<file path="src/rtl/id_ex_stage.sv">
// ============================================================================
// Module   : id_ex_stage
// Brief    : ID/EX pipeline register with EX-stage operand forwarding and
//            load-use hazard detection.
// Revision : 1.0
// ============================================================================
`default_nettype none

module id_ex_stage (
    input  logic        clk,
    input  logic        rst,
    input  logic        in_valid,
    input  logic        stall,
    input  logic        flush,
    input  logic [4:0]  in_rs,
    input  logic [4:0]  in_rt,
    input  logic [4:0]  in_dest,
    input  logic [31:0] in_rs_val,
    input  logic [31:0] in_rt_val,
    input  logic [31:0] in_imm,
    input  logic [4:0]  in_shamt,
    input  logic [3:0]  in_alu_op,
    input  logic        in_alu_src,
    input  logic        in_reg_write,
    input  logic        in_mem_read,
    input  logic        in_mem_write,
    input  logic        exmem_reg_write,
    input  logic [4:0]  exmem_dest,
    input  logic [31:0] exmem_value,
    input  logic        memwb_reg_write,
    input  logic [4:0]  memwb_dest,
    input  logic [31:0] memwb_value,
    output logic [31:0] first,
    output logic [31:0] second,
    output logic [3:0]  op,
    output logic [4:0]  shamt,
    output logic [31:0] store_data,
    output logic [4:0]  dest,
    output logic        reg_write,
    output logic        mem_read,
    output logic        mem_write,
    output logic        valid,
    output logic        load_use
);

    localparam logic [4:0] c_REG_ZERO = 5'd0;
    localparam logic [3:0] c_OP_NOP   = 4'b0000;

    logic        r_valid;
    logic [4:0]  r_rs;
    logic [4:0]  r_rt;
    logic [4:0]  r_dest;
    logic [31:0] r_rs_val;
    logic [31:0] r_rt_val;
    logic [31:0] r_imm;
    logic [4:0]  r_shamt;
    logic [3:0]  r_op;
    logic        r_alu_src;
    logic        r_reg_write;
    logic        r_mem_read;
    logic        r_mem_write;

    logic        w_rs_hit_exmem;
    logic        w_rs_hit_memwb;
    logic        w_rt_hit_exmem;
    logic        w_rt_hit_memwb;
    logic [31:0] w_fwd_rs;
    logic [31:0] w_fwd_rt;
    logic        w_dest_match;

    // Register 0 is hardwired, so a write to it must never be forwarded.
    assign w_rs_hit_exmem = exmem_reg_write && (exmem_dest == r_rs) && (r_rs != c_REG_ZERO);
    assign w_rs_hit_memwb = memwb_reg_write && (memwb_dest == r_rs) && (r_rs != c_REG_ZERO);
    assign w_rt_hit_exmem = exmem_reg_write && (exmem_dest == r_rt) && (r_rt != c_REG_ZERO);
    assign w_rt_hit_memwb = memwb_reg_write && (memwb_dest == r_rt) && (r_rt != c_REG_ZERO);

    // EX/MEM holds the younger result and therefore wins over MEM/WB.
    always_comb begin
        w_fwd_rs = r_rs_val;
        if (w_rs_hit_exmem) begin
            w_fwd_rs = exmem_value;
        end else if (w_rs_hit_memwb) begin
            w_fwd_rs = memwb_value;
        end
    end

    always_comb begin
        w_fwd_rt = r_rt_val;
        if (w_rt_hit_exmem) begin
            w_fwd_rt = exmem_value;
        end else if (w_rt_hit_memwb) begin
            w_fwd_rt = memwb_value;
        end
    end

    always_ff @(posedge clk) begin
        if (rst || flush || (!stall && !in_valid)) begin
            r_valid     <= 1'b0;
            r_rs        <= c_REG_ZERO;
            r_rt        <= c_REG_ZERO;
            r_dest      <= c_REG_ZERO;
            r_rs_val    <= 32'd0;
            r_rt_val    <= 32'd0;
            r_imm       <= 32'd0;
            r_shamt     <= 5'd0;
            r_op        <= c_OP_NOP;
            r_alu_src   <= 1'b0;
            r_reg_write <= 1'b0;
            r_mem_read  <= 1'b0;
            r_mem_write <= 1'b0;
        end else if (stall) begin
            // Latch forwarded operands so they survive MEM/WB retiring.
            r_rs_val <= w_fwd_rs;
            r_rt_val <= w_fwd_rt;
        end else begin
            r_valid     <= 1'b1;
            r_rs        <= in_rs;
            r_rt        <= in_rt;
            r_dest      <= in_dest;
            r_rs_val    <= in_rs_val;
            r_rt_val    <= in_rt_val;
            r_imm       <= in_imm;
            r_shamt     <= in_shamt;
            r_op        <= in_alu_op;
            r_alu_src   <= in_alu_src;
            r_reg_write <= in_reg_write;
            r_mem_read  <= in_mem_read;
            r_mem_write <= in_mem_write;
        end
    end

    assign first      = w_fwd_rs;
    assign second     = r_alu_src ? r_imm : w_fwd_rt;
    assign store_data = w_fwd_rt;
    assign op         = r_op;
    assign shamt      = r_shamt;
    assign dest       = r_dest;
    assign valid      = r_valid;
    assign reg_write  = r_reg_write && r_valid;
    assign mem_read   = r_mem_read  && r_valid;
    assign mem_write  = r_mem_write && r_valid;

    assign w_dest_match = (r_dest == in_rs) || (r_dest == in_rt);
    assign load_use     = r_valid && r_mem_read && (r_dest != c_REG_ZERO)
                          && in_valid && w_dest_match;

endmodule

`default_nettype wire

</file>
<file path="config.mk">
export PLATFORM = ihp-sg13g2
export DESIGN_NAME = id_ex_stage
export DESIGN_NICKNAME = d
export VERILOG_FILES = /design/src/rtl/id_ex_stage.sv
export SDC_FILE = /design/constraint.sdc
export NUM_CORES = 1
export LEC_CHECK = 0
export ABC_AREA = 1
export BUFFER_PORTS_ARGS = -buffer_cell sg13g2_buf_4
export CORE_ASPECT_RATIO = 0.7
export CORE_MARGIN = 22
export CORE_UTILIZATION = 48
export CTS_CLUSTER_DIAMETER = 200
export DETAILED_ROUTE_END_ITERATION = 16
export GPL_TIMING_DRIVEN = 0
export PLACE_DENSITY = 0.81
export SYNTH_ARGS = -nofsm -noshare
export SYNTH_HDL_FRONTEND = slang
export SYNTH_SLANG_ARGS = --single-unit
</file>
<file path="constraint.sdc">
create_clock -name clk -period 1.1 [get_ports clk]
set_input_delay 0.22 -clock clk [delete_from_list [all_inputs] [get_ports clk]]
set_output_delay 0.22 -clock clk [all_outputs]
set_load 0.01 [all_outputs]
</file>
# Word-level counts from Yosys, hierarchy flattened
# Index checks and enable logic that the tools add are counted.
# word_totals
regBits	125
input_bits	205
word_cells	49
# classes
n_eq_ne	6
mux	7
n_reduce_logical	23
# op_table
op	n
2-to-1 mux 32 bit	7
== test 5 bit	6
logical AND 1 bit	15
nonzero test 5 bit	3
logical OR 1 bit	3
logical NOT 1 bit	2

# Longest topological paths before layout
# Gate-level depths: netlist of the first run.
# logic_depth
ltp_word	6
ltp_mapped	11
ltp_nobuf	9

# Worst setup path after synthesis of the first run
# No wires, ideal clock.
# synth_path
path_type	flip-flop to output port
startpoint	reg r_rt[4]
endpoint	out second[10]
arrival_time_ns	0.963
setup_slack_ns	-0.083
stages_incl_launch_ff	11
n_path_buf	2
path_cell_list	dfrbpq_1 -> xnor2_1 -> nand2_1 -> nor2_2 -> buf_8 -> nand2_2 -> buf_8 -> nand2_2 -> nand3_1 -> nand2_2 -> a21oi_2
# synth_between
elab_chain_len	6
elab_cells_between_ends	10
# synth_lines
element	line	source
start, declared	51	logic [4:0] r_rt;
start signal, assigned	100	r_rt <= c_REG_ZERO;
start signal, assigned	118	r_rt <= in_rt;
== test 5 bit	75	assign w_rt_hit_memwb = memwb_reg_write && (memwb_dest == r_rt) && (r_rt != c_REG_ZERO);
logical AND 1 bit (2 in series)	75	
2-to-1 mux 32 bit	91	end else if (w_rt_hit_memwb) begin
2-to-1 mux 32 bit (*)	89	if (w_rt_hit_exmem) begin
2-to-1 mux 32 bit (*)	133	assign second = r_alu_src ? r_imm : w_fwd_rt;
end, declared	34	output logic [31:0] second,
# Every way passes the cells marked *; elsewhere a longest branch is shown, timed or not.

# Worst setup path in the final report of the first run
# layout_path
startpoint	reg r_rt[3]
endpoint	out store_data[18]
# layout_between
elab_chain_len	5
elab_cells_between_ends	9
# layout_lines
element	line	source
== test 5 bit	75	
logical AND 1 bit (2 in series)	75	
2-to-1 mux 32 bit	91	
2-to-1 mux 32 bit (*)	89	
end, declared	37	output logic [31:0] store_data,
# Marks and branches as above.

==> results of run 1 <==
layout by cell type (no fill, tap or decap), types with 3 or more instances in the layout:
master | netlist | layout
buf_16 | 0 | 32
nand3_1 | 134 | 134
buf_8 | 12 | 69
nor2_2 | 4 | 7
tiehi | 1 | 125
nand2_1 | 103 | 73
inv_1 | 113 | 49
xnor2_1 | 13 | 13
buf_4 | 8 | 326
buf_2 | 22 | 66
nor2b_1 | 57 | 56
inv_2 | 7 | 69
nand2_2 | 122 | 152
a21oi_1 | 70 | 64
buf_1 | 41 | 136
dfrbpq_1 | 125 | 111
nor2_1 | 107 | 104
a21oi_2 | 90 | 96
inv_4 | 1 | 6
xor2_1 | 3 | 3
dfrbpq_2 | 0 | 14
o21ai_1 | 67 | 67
layer usage:
metal	routed length [µm]	track usage (%)
Metal4	2920	1.30
Metal3	24300	23.0
Metal2	26300	32.1
Metal5	54	0
cells by family (layout without fill, tap and decap cells):
group,Yosys count,count (layout),synth area share (%)
xor+xnor,16,16,1.53
simple gates,536,536,31.0
flops,125,125,40.2
other cells,1,125,0.0477
compound gates,229,229,16.9
buf+inv,204,753,10.3
worst max-delay path, delay by kind of cell (launching register included):
| family | cells | cell delay [ns] |
|---|---|---|
| buffers and inverters | 7 | 0.55 |
| AND/OR/NAND/NOR | 6 | 0.47 |
| flip-flops | 1 | 0.21 |
| XOR/XNOR | 1 | 0.10 |
per-stage QoR:
step	cell area (µm²)	std cells
finish	25000	1784
global route	25000	1784
CTS	24300	1741
detailed placement	21400	1630
global placement	20800	1553
floorplan	16200	1235
power groups by stage:
stage | Sequential, µW | Clock, µW | Combinational (µW)
2_1_floorplan | 6420 | 0 | 694
3_3_place_gp | 6430 | 0 | 1510
3_5_place_dp | 6440 | 0 | 1590
4_1_cts | 6390 | 6190 | 1700
5_1_grt | 6400 | 6420 | 1920
6_report | 6390 | 6200 | 1790
worst paths after layout:
kind	from	to	slack, ns
worst max-delay path	r_rt[3]	store_data[18]	-0.83
worst min-delay path	in_rt_val[0]	r_rt_val[0]	0.06
worst max register to register	r_rt[3]	r_rt_val[17]	-0.34
worst min register to register	r_imm[20]	r_imm[20]	0.31
layout make-up:
type                       instances  area, µm²
multi-input combinational        781       7690
timing repair buffer             496       6830
fill                            1312       6370
sequential                       125       6150
clock buffer                      52       1530
buffer                            81       1050
tie                              125        907
inverter                         121        816
clock inverter                     3       16.3
cell usage after synthesis, drive strengths merged:
cell    instances
o21ai          67
nor3            2
or2             1
tiehi           1
a22oi           2
dfrbpq        125
buf            83
a21oi         160
inv           121
xor2            3
nor4            3
nor2b          58
nand2         225
xnor2          13
nor2          111
nand2b          2
nand3         134
sequential cells by signal, indices dropped and copies added (netlist names):
| register | flops |
|---|---|
| r_alu_src | 1 |
| op | 4 |
| r_reg_write | 1 |
| r_imm | 32 |
| shamt | 5 |
| r_rt | 5 |
| r_rt_val | 32 |
| dest | 5 |
| r_rs_val | 32 |
| r_mem_write | 1 |
| r_mem_read | 1 |
| valid | 1 |
| r_rs | 5 |
what timing repair did:
| action | 4_1_cts | 5_1_grt |
|---|---|---|
| pin swaps | 34 | 55 |
| setup endpoints to repair | 177 | 166 |
| setup buffers | 71 | 66 |
| gates resized for setup | 169 | 80 |
==> key figures, run 1 <==
Logic synthesis
  • Sequential-to-total area share from yosys stat: 40.2%
  • Mapped Avg Cell Area: 13.7 µm²
  • Area share of the largest cell type after synthesis: 40.2%
  • Synthesis-stage register bit count: 125
  • Cells after Synth: approximately 1100
  • Warnings, synthesis: 1
  • Post-synthesis cell area: 0.0152 mm²
  • Ranking of synthesized cells by area: dfrbpq_1 40%, nand2_2 8.7%, a21oi_2 8.6%
  • Synth unique cells: 26
  • Largest area contributor in the netlist: dfrbpq_1

Route
  • Final ANT Viol Nets: 0
  • Drt total wl: between 50000 and 60000 µm
  • Via density: 5.46
  • Via count: 9749
  • Drt wl/cell: 30.0 µm
  • DR pass1 iterations: 4
  • Detailed Route Iter0 Violations: 696
  • DRC viols: 0

Run status
  • Failing checks: fanout limit, setup timing
  • Status: finished with violations

Clock tree
  • Clock Tree Buf Depth: 3
  • CTS tree: done
  • Root Buffer: buf_8
  • TritonCTS buffer count: 49
  • Reg clk slew, reported paths: ~0.020 ns
  • CTS sink count: 125
  • H-tree depth: 5
  • Worst skew pair latency: 0.37 ns
  • Hold_buf cts: 0

Worst setup path
  • CP startpoint kind: flop
  • R2R cell count: 14
  • Critical path endpoint category: primary output
  • Largest stage delay, worst path: 0.21 ns
  • Data required, critical path: 0.88 ns
  • Worst-path fanout max: 8
  • CP Data Arrival Time: 1.71 ns
  • Crit-path cells: xnor2_1 > nand2_1 > nor2_2 > buf_8 > nand2_2 > buf_8 > buf_16 > buf_16 > nand2_2 > nand3_1 > nand2_2 > buf_1 > inv_2 > buf_4
  • CP most frequent cell: nand2_2
  • Critical-path top delay cell: dfrbpq_2
  • Crit Path Class: reg -> out

Final layout
  • Area growth syn-to-layout: 64.0%
  • Final core occ: 79.7%
  • Final #Nets: ~2000
  • Layout cell share with drive strength beyond 1: 47.1%
  • # diodes: 0

Floorplan
  • Initial Utilization: 48.6%
  • I/O pins: 320
  • Die Y: a little under 200 µm
  • Die area: 0.0496 mm²
  • Placeable Area: 0.0313 mm²
  • Die width: 257 µm
  • # rows: 39
  • Tapcell Cnt: 0

Run
  • Max-Cap Viols: 0

Min path
  • Hold depth: 3
  • Worst min-delay path category: in -> reg

Power and ir drop
  • Internal power: ~12000 µW
  • Worst IR Drop VDD: between 0.01 and 0.015 V
  • Sequential share of power: 44.4%
  • Final total power: 14400 µW
  • Clock power frac: 43.1%
  • PD cells: 576 mW/mm²
  • Combinational power share: 12.5%
  • Lkg Pwr: 0.655 µW
  • Switching Share: 19.3%
  • NetSw: ~2800 µW

GRT
  • First-pass GRT wire length: roughly 75000 µm
  • GRT overflow: 0
  • Largest net degree at the start of global routing: 17
  • Initial antenna violation count: 0
  • Gr usage total: between 10% and 20%
  • Vias in the first global route: between 9000 and 10000

Timing
  • Peak Freq: a little over 0.5 GHz
  • Slew @ Worst Pin: ~0.29 ns
  • Fin Hold WS: 0.0609 ns
  • Max Slew Vio Count: 0
  • Final hold viol count: 0
  • Setup TNS: -83.05 ns
  • RSZ-0062 raised after global routing: yes
  • Worst slew margin: approximately 88%
  • Max-fanout violation count: 1
  • Min Tclk post-route: 1.93 ns
  • Final period util: 175%
  • Final setup viols: roughly 160
  • Final setup margin: -0.829 ns
  • Final Skew: 0.00802 ns

Placement
  • DP Worst Slack: -0.710 ns
  • Post-DP HPWL: ~43000 µm
  • GPL Wtd Cong: 0.605
  • Port-buffer cells: 318
Note: power is estimated with default switching activity, not from simulation.
==> inputs of run 2 (changes only) <==
Settings changed: CELL_PAD_IN_SITES_DETAIL_PLACEMENT from default to 0, CELL_PAD_IN_SITES_GLOBAL_PLACEMENT from default to 1, CORE_UTILIZATION 48 to 35, PLACE_DENSITY 0.81 to 0.8.
==> run 2 against run 1 <==
Final cell count is 0.39% lower. Highest routed layer is now Metal4. The flow still finishes with violations (fanout limit, setup timing). Core utilization is 21 points lower. Combinational power hardly changed. Largest cell class is now multi-input gates. Largest power group unchanged. Die area is 29% higher. Flip-flop and latch count stayed put.
==> key figures, run 2 (synthesis gave the netlist of run 1 again) <==
Run status
  • Status: finished with violations
  • Failing checks: fanout limit, setup timing

Worst setup path
  • Worst r2r src: r_rt[3]
  • CP Data Arrival Time: 1.69 ns
  • Data required, critical path: 0.88 ns
  • Critical path endpoint category: primary output
  • Worst-path fanout max: 8
  • Crit Path Class: reg -> out
  • R2R cell count: 17
  • R2r setup slk: -0.64 ns
  • CP startpoint kind: flop
  • Reg-to-Reg End: r_rt_val[12]

Timing
  • Max-fanout violation count: 1
  • Max Slew Vio Count: 0
  • Slew @ Worst Pin: around 0.35 ns
  • Worst slew margin: 86.1%
  • Final hold viol count: 0
  • Final period util: 174%
  • Final Skew: approximately 0.0052 ns
  • RSZ-0062 raised after global routing: yes
  • Peak Freq: 0.523 GHz
  • Final setup margin: -0.811 ns
  • Setup TNS: -85.25 ns
  • Final setup viols: 161
  • Min Tclk post-route: about 1.9 ns

Route
  • Final ANT Viol Nets: 0
  • Metal4 wire len: 1330 µm
  • DR WL Metal3: 25500 µm
  • Drt total wl: 54700 µm
  • Drt wl/cell: just over 30 µm
  • DR pass1 iterations: 4
  • Wl on Metal2: between 20000 and 30000 µm
  • Detailed Route Iter0 Violations: 410
  • Via density: ~5.2
  • DRC viols: 0
  • Via count: 9252

Final layout
  • Final #Nets: 1979
  • Layout cell share with drive strength beyond 1: 47.0%
  • Most frequent cells in the layout: 330 x buf_4, 151 x nand2_2, 135 x buf_1
  • Commonest non-fill, non-tap cell in the layout: buf_4
  • Area growth syn-to-layout: 63.0%
  • FILL cells: 2393
  • Finished Layout Cells: 1777
  • Final core occ: 58.6%
  • Reg area: about 0.0062 mm²
  • # diodes: 0
  • Multi-input logic area: ~0.0077 mm²
  • Largest regs: r_imm x32, r_rs_val x32, r_rt_val x32

Floorplan
  • Tapcell Cnt: 0
  • Placeable Area: 0.0424 mm²
  • Die Y: ~220 µm
  • Die area: about 0.064 mm²
  • # rows: between 40 and 50
  • Initial Utilization: 35.9%
  • Die width: around 290 µm
  • I/O pins: 320

GRT
  • GRT overflow: 0
  • Initial antenna violation count: 0
  • Vias in the first global route: 10100
  • Largest net degree at the start of global routing: 17
  • First-pass GRT wire length: 77200 µm
  • Gr usage total: 11.0%

Placement
  • GPL Wtd Cong: 0.583
  • Post-DP HPWL: 45500 µm
  • DP Cell Count: 1630
  • Port-buffer cells: around 320

Clock tree
  • Reg clk slew, reported paths: 0.03 ns
  • Worst skew pair latency: 0.37 ns
  • Root Buffer: buf_8
  • CTS tree: done
  • H-tree depth: 5
  • Clock Tree Buf Depth: 3
  • Hold_buf cts: 0
  • TritonCTS buffer count: around 50
  • CTS sink count: 125

Min path
  • Min-delay src: in_rs_val[30]
  • Worst Hold End: r_rs_val[30]
  • Hold depth: 3
  • Worst min-delay path category: in -> reg

Run
  • Max-Cap Viols: 0

Power and ir drop
  • PD cells: 577 mW/mm²
  • Lkg Pwr: 1.31 µW
  • Worst IR Drop VDD: 0.0103 V
[run 2: changes by cell type in the layout (fill, tap and decap cells not counted), moves of 2 or more]
cell,before,now
buf_16,32,29
buf_4,326,330
inv_2,69,67
buf_8,69,67
buf_2,66,61
nor2_2,7,5
nor2_1,104,106
nor3_1,2,0
nor3_2,0,2
inv_4,6,8
[run 2: timing repair]
item / CTS / global route
endpoints found under the setup margin: 169 / 166
gates resized for setup: 169 / 64
setup buffers: 94 / 60
pin swaps: 27 / 44
gates cloned: 0 / 0
[run 2: metrics by stage]
step                      hold WS (ns)  power [µW]  setup slack, ns  instance area, µm²
after floorplan                  0.284        7120          -0.0753               16200
after global placement           0.293        7970           -0.464               20800
after detailed placement         0.299        8040           -0.732               21400
after CTS                       0.0400       14300           -0.844               24400
after global routing            0.0381       14700           -0.955               24800
final                           0.0647       14300           -0.811               24800
[run 2: per-layer routing]
layer,global-route usage [%],vias up,part of all wire (%)
Metal1,-,4883,-
Metal2,25.6,4194,51
Metal3,19.0,175,47
Metal4,0.0605,0,2.4
Metal5,0,-,0
[run 2: cell type report]
type / count / share of cell area (%)
plain buffers: 83 / 4.09
clock buffers: 51 / 6.12
clock inverters: 3 / 0.0658
inverters: 121 / 3.32
multi-input cells: 781 / 31.1
flip-flops and latches: 125 / 24.8
tie cells: 125 / 3.65
repair buffers: 488 / 26.9
[run 2: how the worst max path moves through the flow]
stage | slack (ns) | endpoint | startpoint
after floorplan | -0.08 | second[10] | memwb_dest[3]
after global placement | -0.46 | second[2] | memwb_dest[2]
after detailed placement | -0.73 | r_rt_val[7] | stall
after CTS | -0.84 | second[13] | r_rt[3]
after global routing | -0.96 | second[13] | r_rt[2]
final | -0.81 | second[12] | r_rt[3]
[run 2: worst max-delay path, cell delays in order (launching register included)]
cell and delay [ns]:
dfrbpq_2 0.21, xnor2_1 0.10, nand2_1 0.08, nor2_2 0.08, buf_8 0.10, nand2_2 0.14, buf_8 0.13, buf_16 0.08
nand2_2 0.03, nand3_1 0.10, nand2_2 0.12, a21oi_2 0.07, buf_4 0.10
[run 2: where the power goes]
| part | switching [µW] | internal, µW |
|---|---|---|
| registers | 51.3 | 6340 |
| clock network | 1830 | 4330 |
| logic | 854 | 909 |
| total | 2740 | 11600 |
==> inputs of run 3 (changes only) <==
Settings changed: CORE_UTILIZATION 35 to 42, PLACE_DENSITY 0.8 to 0.9.
Clock period 1.1 ns to 2.28 ns, I/O delays scaled along.
==> run 3 against run 2 <==
The run ends with fanout limit unresolved. Setup slack gained 0.89 ns. Non-clock buffer count shrank 77. Sequential power shrank 52%. Global-route usage grew 1.2 points. Clock power shrank 52%. First-iteration DRC count shrank 1.2%. Critical path type unchanged. Largest cell class unchanged. Largest power group unchanged. Highest routed layer is now Metal5.
==> key figures, run 3 (synthesis gave the netlist of run 1 again) <==
Run status
  • Status: finished with violations
  • Failing checks: fanout limit

Route
  • Detailed Route Iter0 Violations: roughly 400
  • Via count: 9083
  • Drt wl/cell: 30.8 µm
  • Via density: 5.35
  • Drt total wl: 52300 µm
  • DR pass1 iterations: 4
  • DRC viols: 0
  • Final ANT Viol Nets: 0

Floorplan
  • Initial Utilization: 43.3%
  • I/O pins: 320
  • Die Y: 203 µm
  • # rows: 41
  • Die width: about 270 µm
  • Die area: 0.0552 mm²
  • Tapcell Cnt: 0
  • Placeable Area: around 0.035 mm²

Clock tree
  • H-tree depth: 5
  • CTS tree: done
  • Reg clk slew, reported paths: 0.03 ns
  • Worst skew pair latency: 0.37 ns
  • Root Buffer: buf_8
  • CTS sink count: 125
  • TritonCTS buffer count: 49
  • Clock Tree Buf Depth: 3

Timing
  • Slew @ Worst Pin: 0.324 ns
  • Min Tclk post-route: 2.20 ns
  • Final hold viol count: 0
  • Max Slew Vio Count: 0
  • Worst slew margin: between 80 and 90%
  • Max-fanout violation count: 1
  • Fin Hold WS: 0.284 ns
  • Final period util: 96.6%
  • Final setup viols: 0
  • Final Skew: 0.00726 ns
  • Peak Freq: 0.454 GHz

Power and ir drop
  • Combinational power share: a little under an eighth
  • Final total power: 6850 µW
  • Clock power frac: 43.5%
  • Worst IR Drop VDD: 0.00885 V
  • Lkg Pwr: around 0.95 µW
  • Sequential share of power: 45.0%
  • Switching Share: 19.2%
  • PD cells: 296 mW/mm²
  • NetSw: 1310 µW
  • Internal power: approximately 5500 µW

GRT
  • GRT overflow: 0
  • First-pass GRT wire length: ~74000 µm
  • Initial antenna violation count: 0
  • Largest net degree at the start of global routing: 17
  • Gr usage total: 12.2%
  • Vias in the first global route: 9611

Final layout
  • Area growth syn-to-layout: 51.8%
  • Most frequent cells in the layout: 330 x buf_4, 134 x nand3_1, 126 x nand2_2
  • Final #Nets: 1902
  • Layout cell share with drive strength beyond 1: around 40%
  • Largest regs: r_imm x32, r_rs_val x32, r_rt_val x32
  • # diodes: 0
  • Commonest non-fill, non-tap cell in the layout: buf_4

Run
  • Max-Cap Viols: 0

Worst setup path
  • Worst r2r src: r_rt[4]
  • CP Data Arrival Time: 1.75 ns
  • CP startpoint kind: flop
  • Crit Path Class: reg -> out
  • Reg-to-Reg End: r_rt_val[17]
  • Data required, critical path: 1.82 ns
  • R2R cell count: 11
  • Worst-path fanout max: 8
  • Critical path endpoint category: primary output
  • R2r setup slk: slightly above 0.8 ns

Min path
  • Hold depth: 3
  • Worst min-delay path category: in -> reg
  • Min-delay src: in_rt_val[0]
  • Worst Hold End: r_rt_val[0]

Placement
  • Post-DP HPWL: 44000 µm
  • Port-buffer cells: 318
  • GPL Wtd Cong: slightly below 0.6
==> run 3: cell count changes in the layout (fill, tap and decap cells not counted), moves of 9 or more <==
cell      delta
buf_1       -29
buf_16      -12
buf_8       -20
inv_1       +67
nand2_1     +25
dfrbpq_2     -9
inv_2       -61
dfrbpq_1     +9
buf_2       -18
nand2_2     -25
==> run 3: final cells by class <==
class / instances / area, µm²
Fill cell: 1834 / 12100
Clock inverter: 3 / 16.3
Tie cell: 125 / 907
Buffer: 82 / 873
Inverter: 121 / 680
Multi-Input combinational cell: 781 / 7550
Clock buffer: 49 / 1500
Timing Repair Buffer: 412 / 5450
Sequential cell: 125 / 6130
==> run 3: timing repair <==
action,4_1_cts,5_1_grt
pin swaps,1,17
setup buffers,4,13
setup endpoints to repair,54,78
hold buffers,0,0
resized for setup,7,41
gates cloned,0,0
==> run 3: metal layers <==
metal	routed length, µm	global-route usage (%)
Metal4	1590	0.242
Metal5	42	0
Metal3	25300	21.7
Metal2	25300	27.5
==> run 3: power groups by stage <==
stage / combinational, µW / sequential (µW) / clock [µW]
global placement: 730 / 3100 / 0
CTS: 770 / 3080 / 2990
global route: 848 / 3080 / 3110
detailed placement: 766 / 3100 / 0
floorplan: 330 / 3100 / 0
finish: 784 / 3080 / 2980
==> run 3: worst max-delay path by stage <==
| stage | from | end | slack (ns) | cells after the start |
|---|---|---|---|---|
| 2_1_floorplan | memwb_dest[0] | second[10] | 0.62 | 11 |
| 3_3_place_gp | memwb_dest[0] | second[12] | 0.25 | 13 |
| 3_5_place_dp | memwb_dest[0] | second[9] | 0.02 | 14 |
| 4_1_cts | r_rs[2] | first[8] | 0.001 | 13 |
| 5_1_grt | r_rt[4] | second[9] | -0.02 | 13 |
| 6_report | r_rt[4] | second[17] | 0.08 | 11 |
==> run 3: stage by stage <==
step | instances | TNS [ns] | worst slack [ns] | area (µm²) | utilization (%)
after floorplan | 1235 | 0 | 0.625 | 16100 | -
after global placement | 1553 | 0 | 0.245 | 20700 | 58.9
after detailed placement | 1630 | 0 | 0.0155 | 21300 | 60.5
after CTS | 1686 | 0 | 0.00138 | 22900 | 65.0
after global routing | 1698 | -0.0369 | -0.0162 | 23100 | 65.7
final | 1698 | 0 | 0.0765 | 23100 | 65.7
==> run 3: critical path, cell delays in order, from the launching register on <==
cell and delay, ns:
dfrbpq_2 0.21, xnor2_1 0.11, nand2_1 0.09, nor2_2 0.08
buf_8 0.09, buf_2 0.09, buf_2 0.12, nand3_1 0.16
nand3_1 0.09, nand2_2 0.13, a21oi_2 0.09, buf_4 0.11
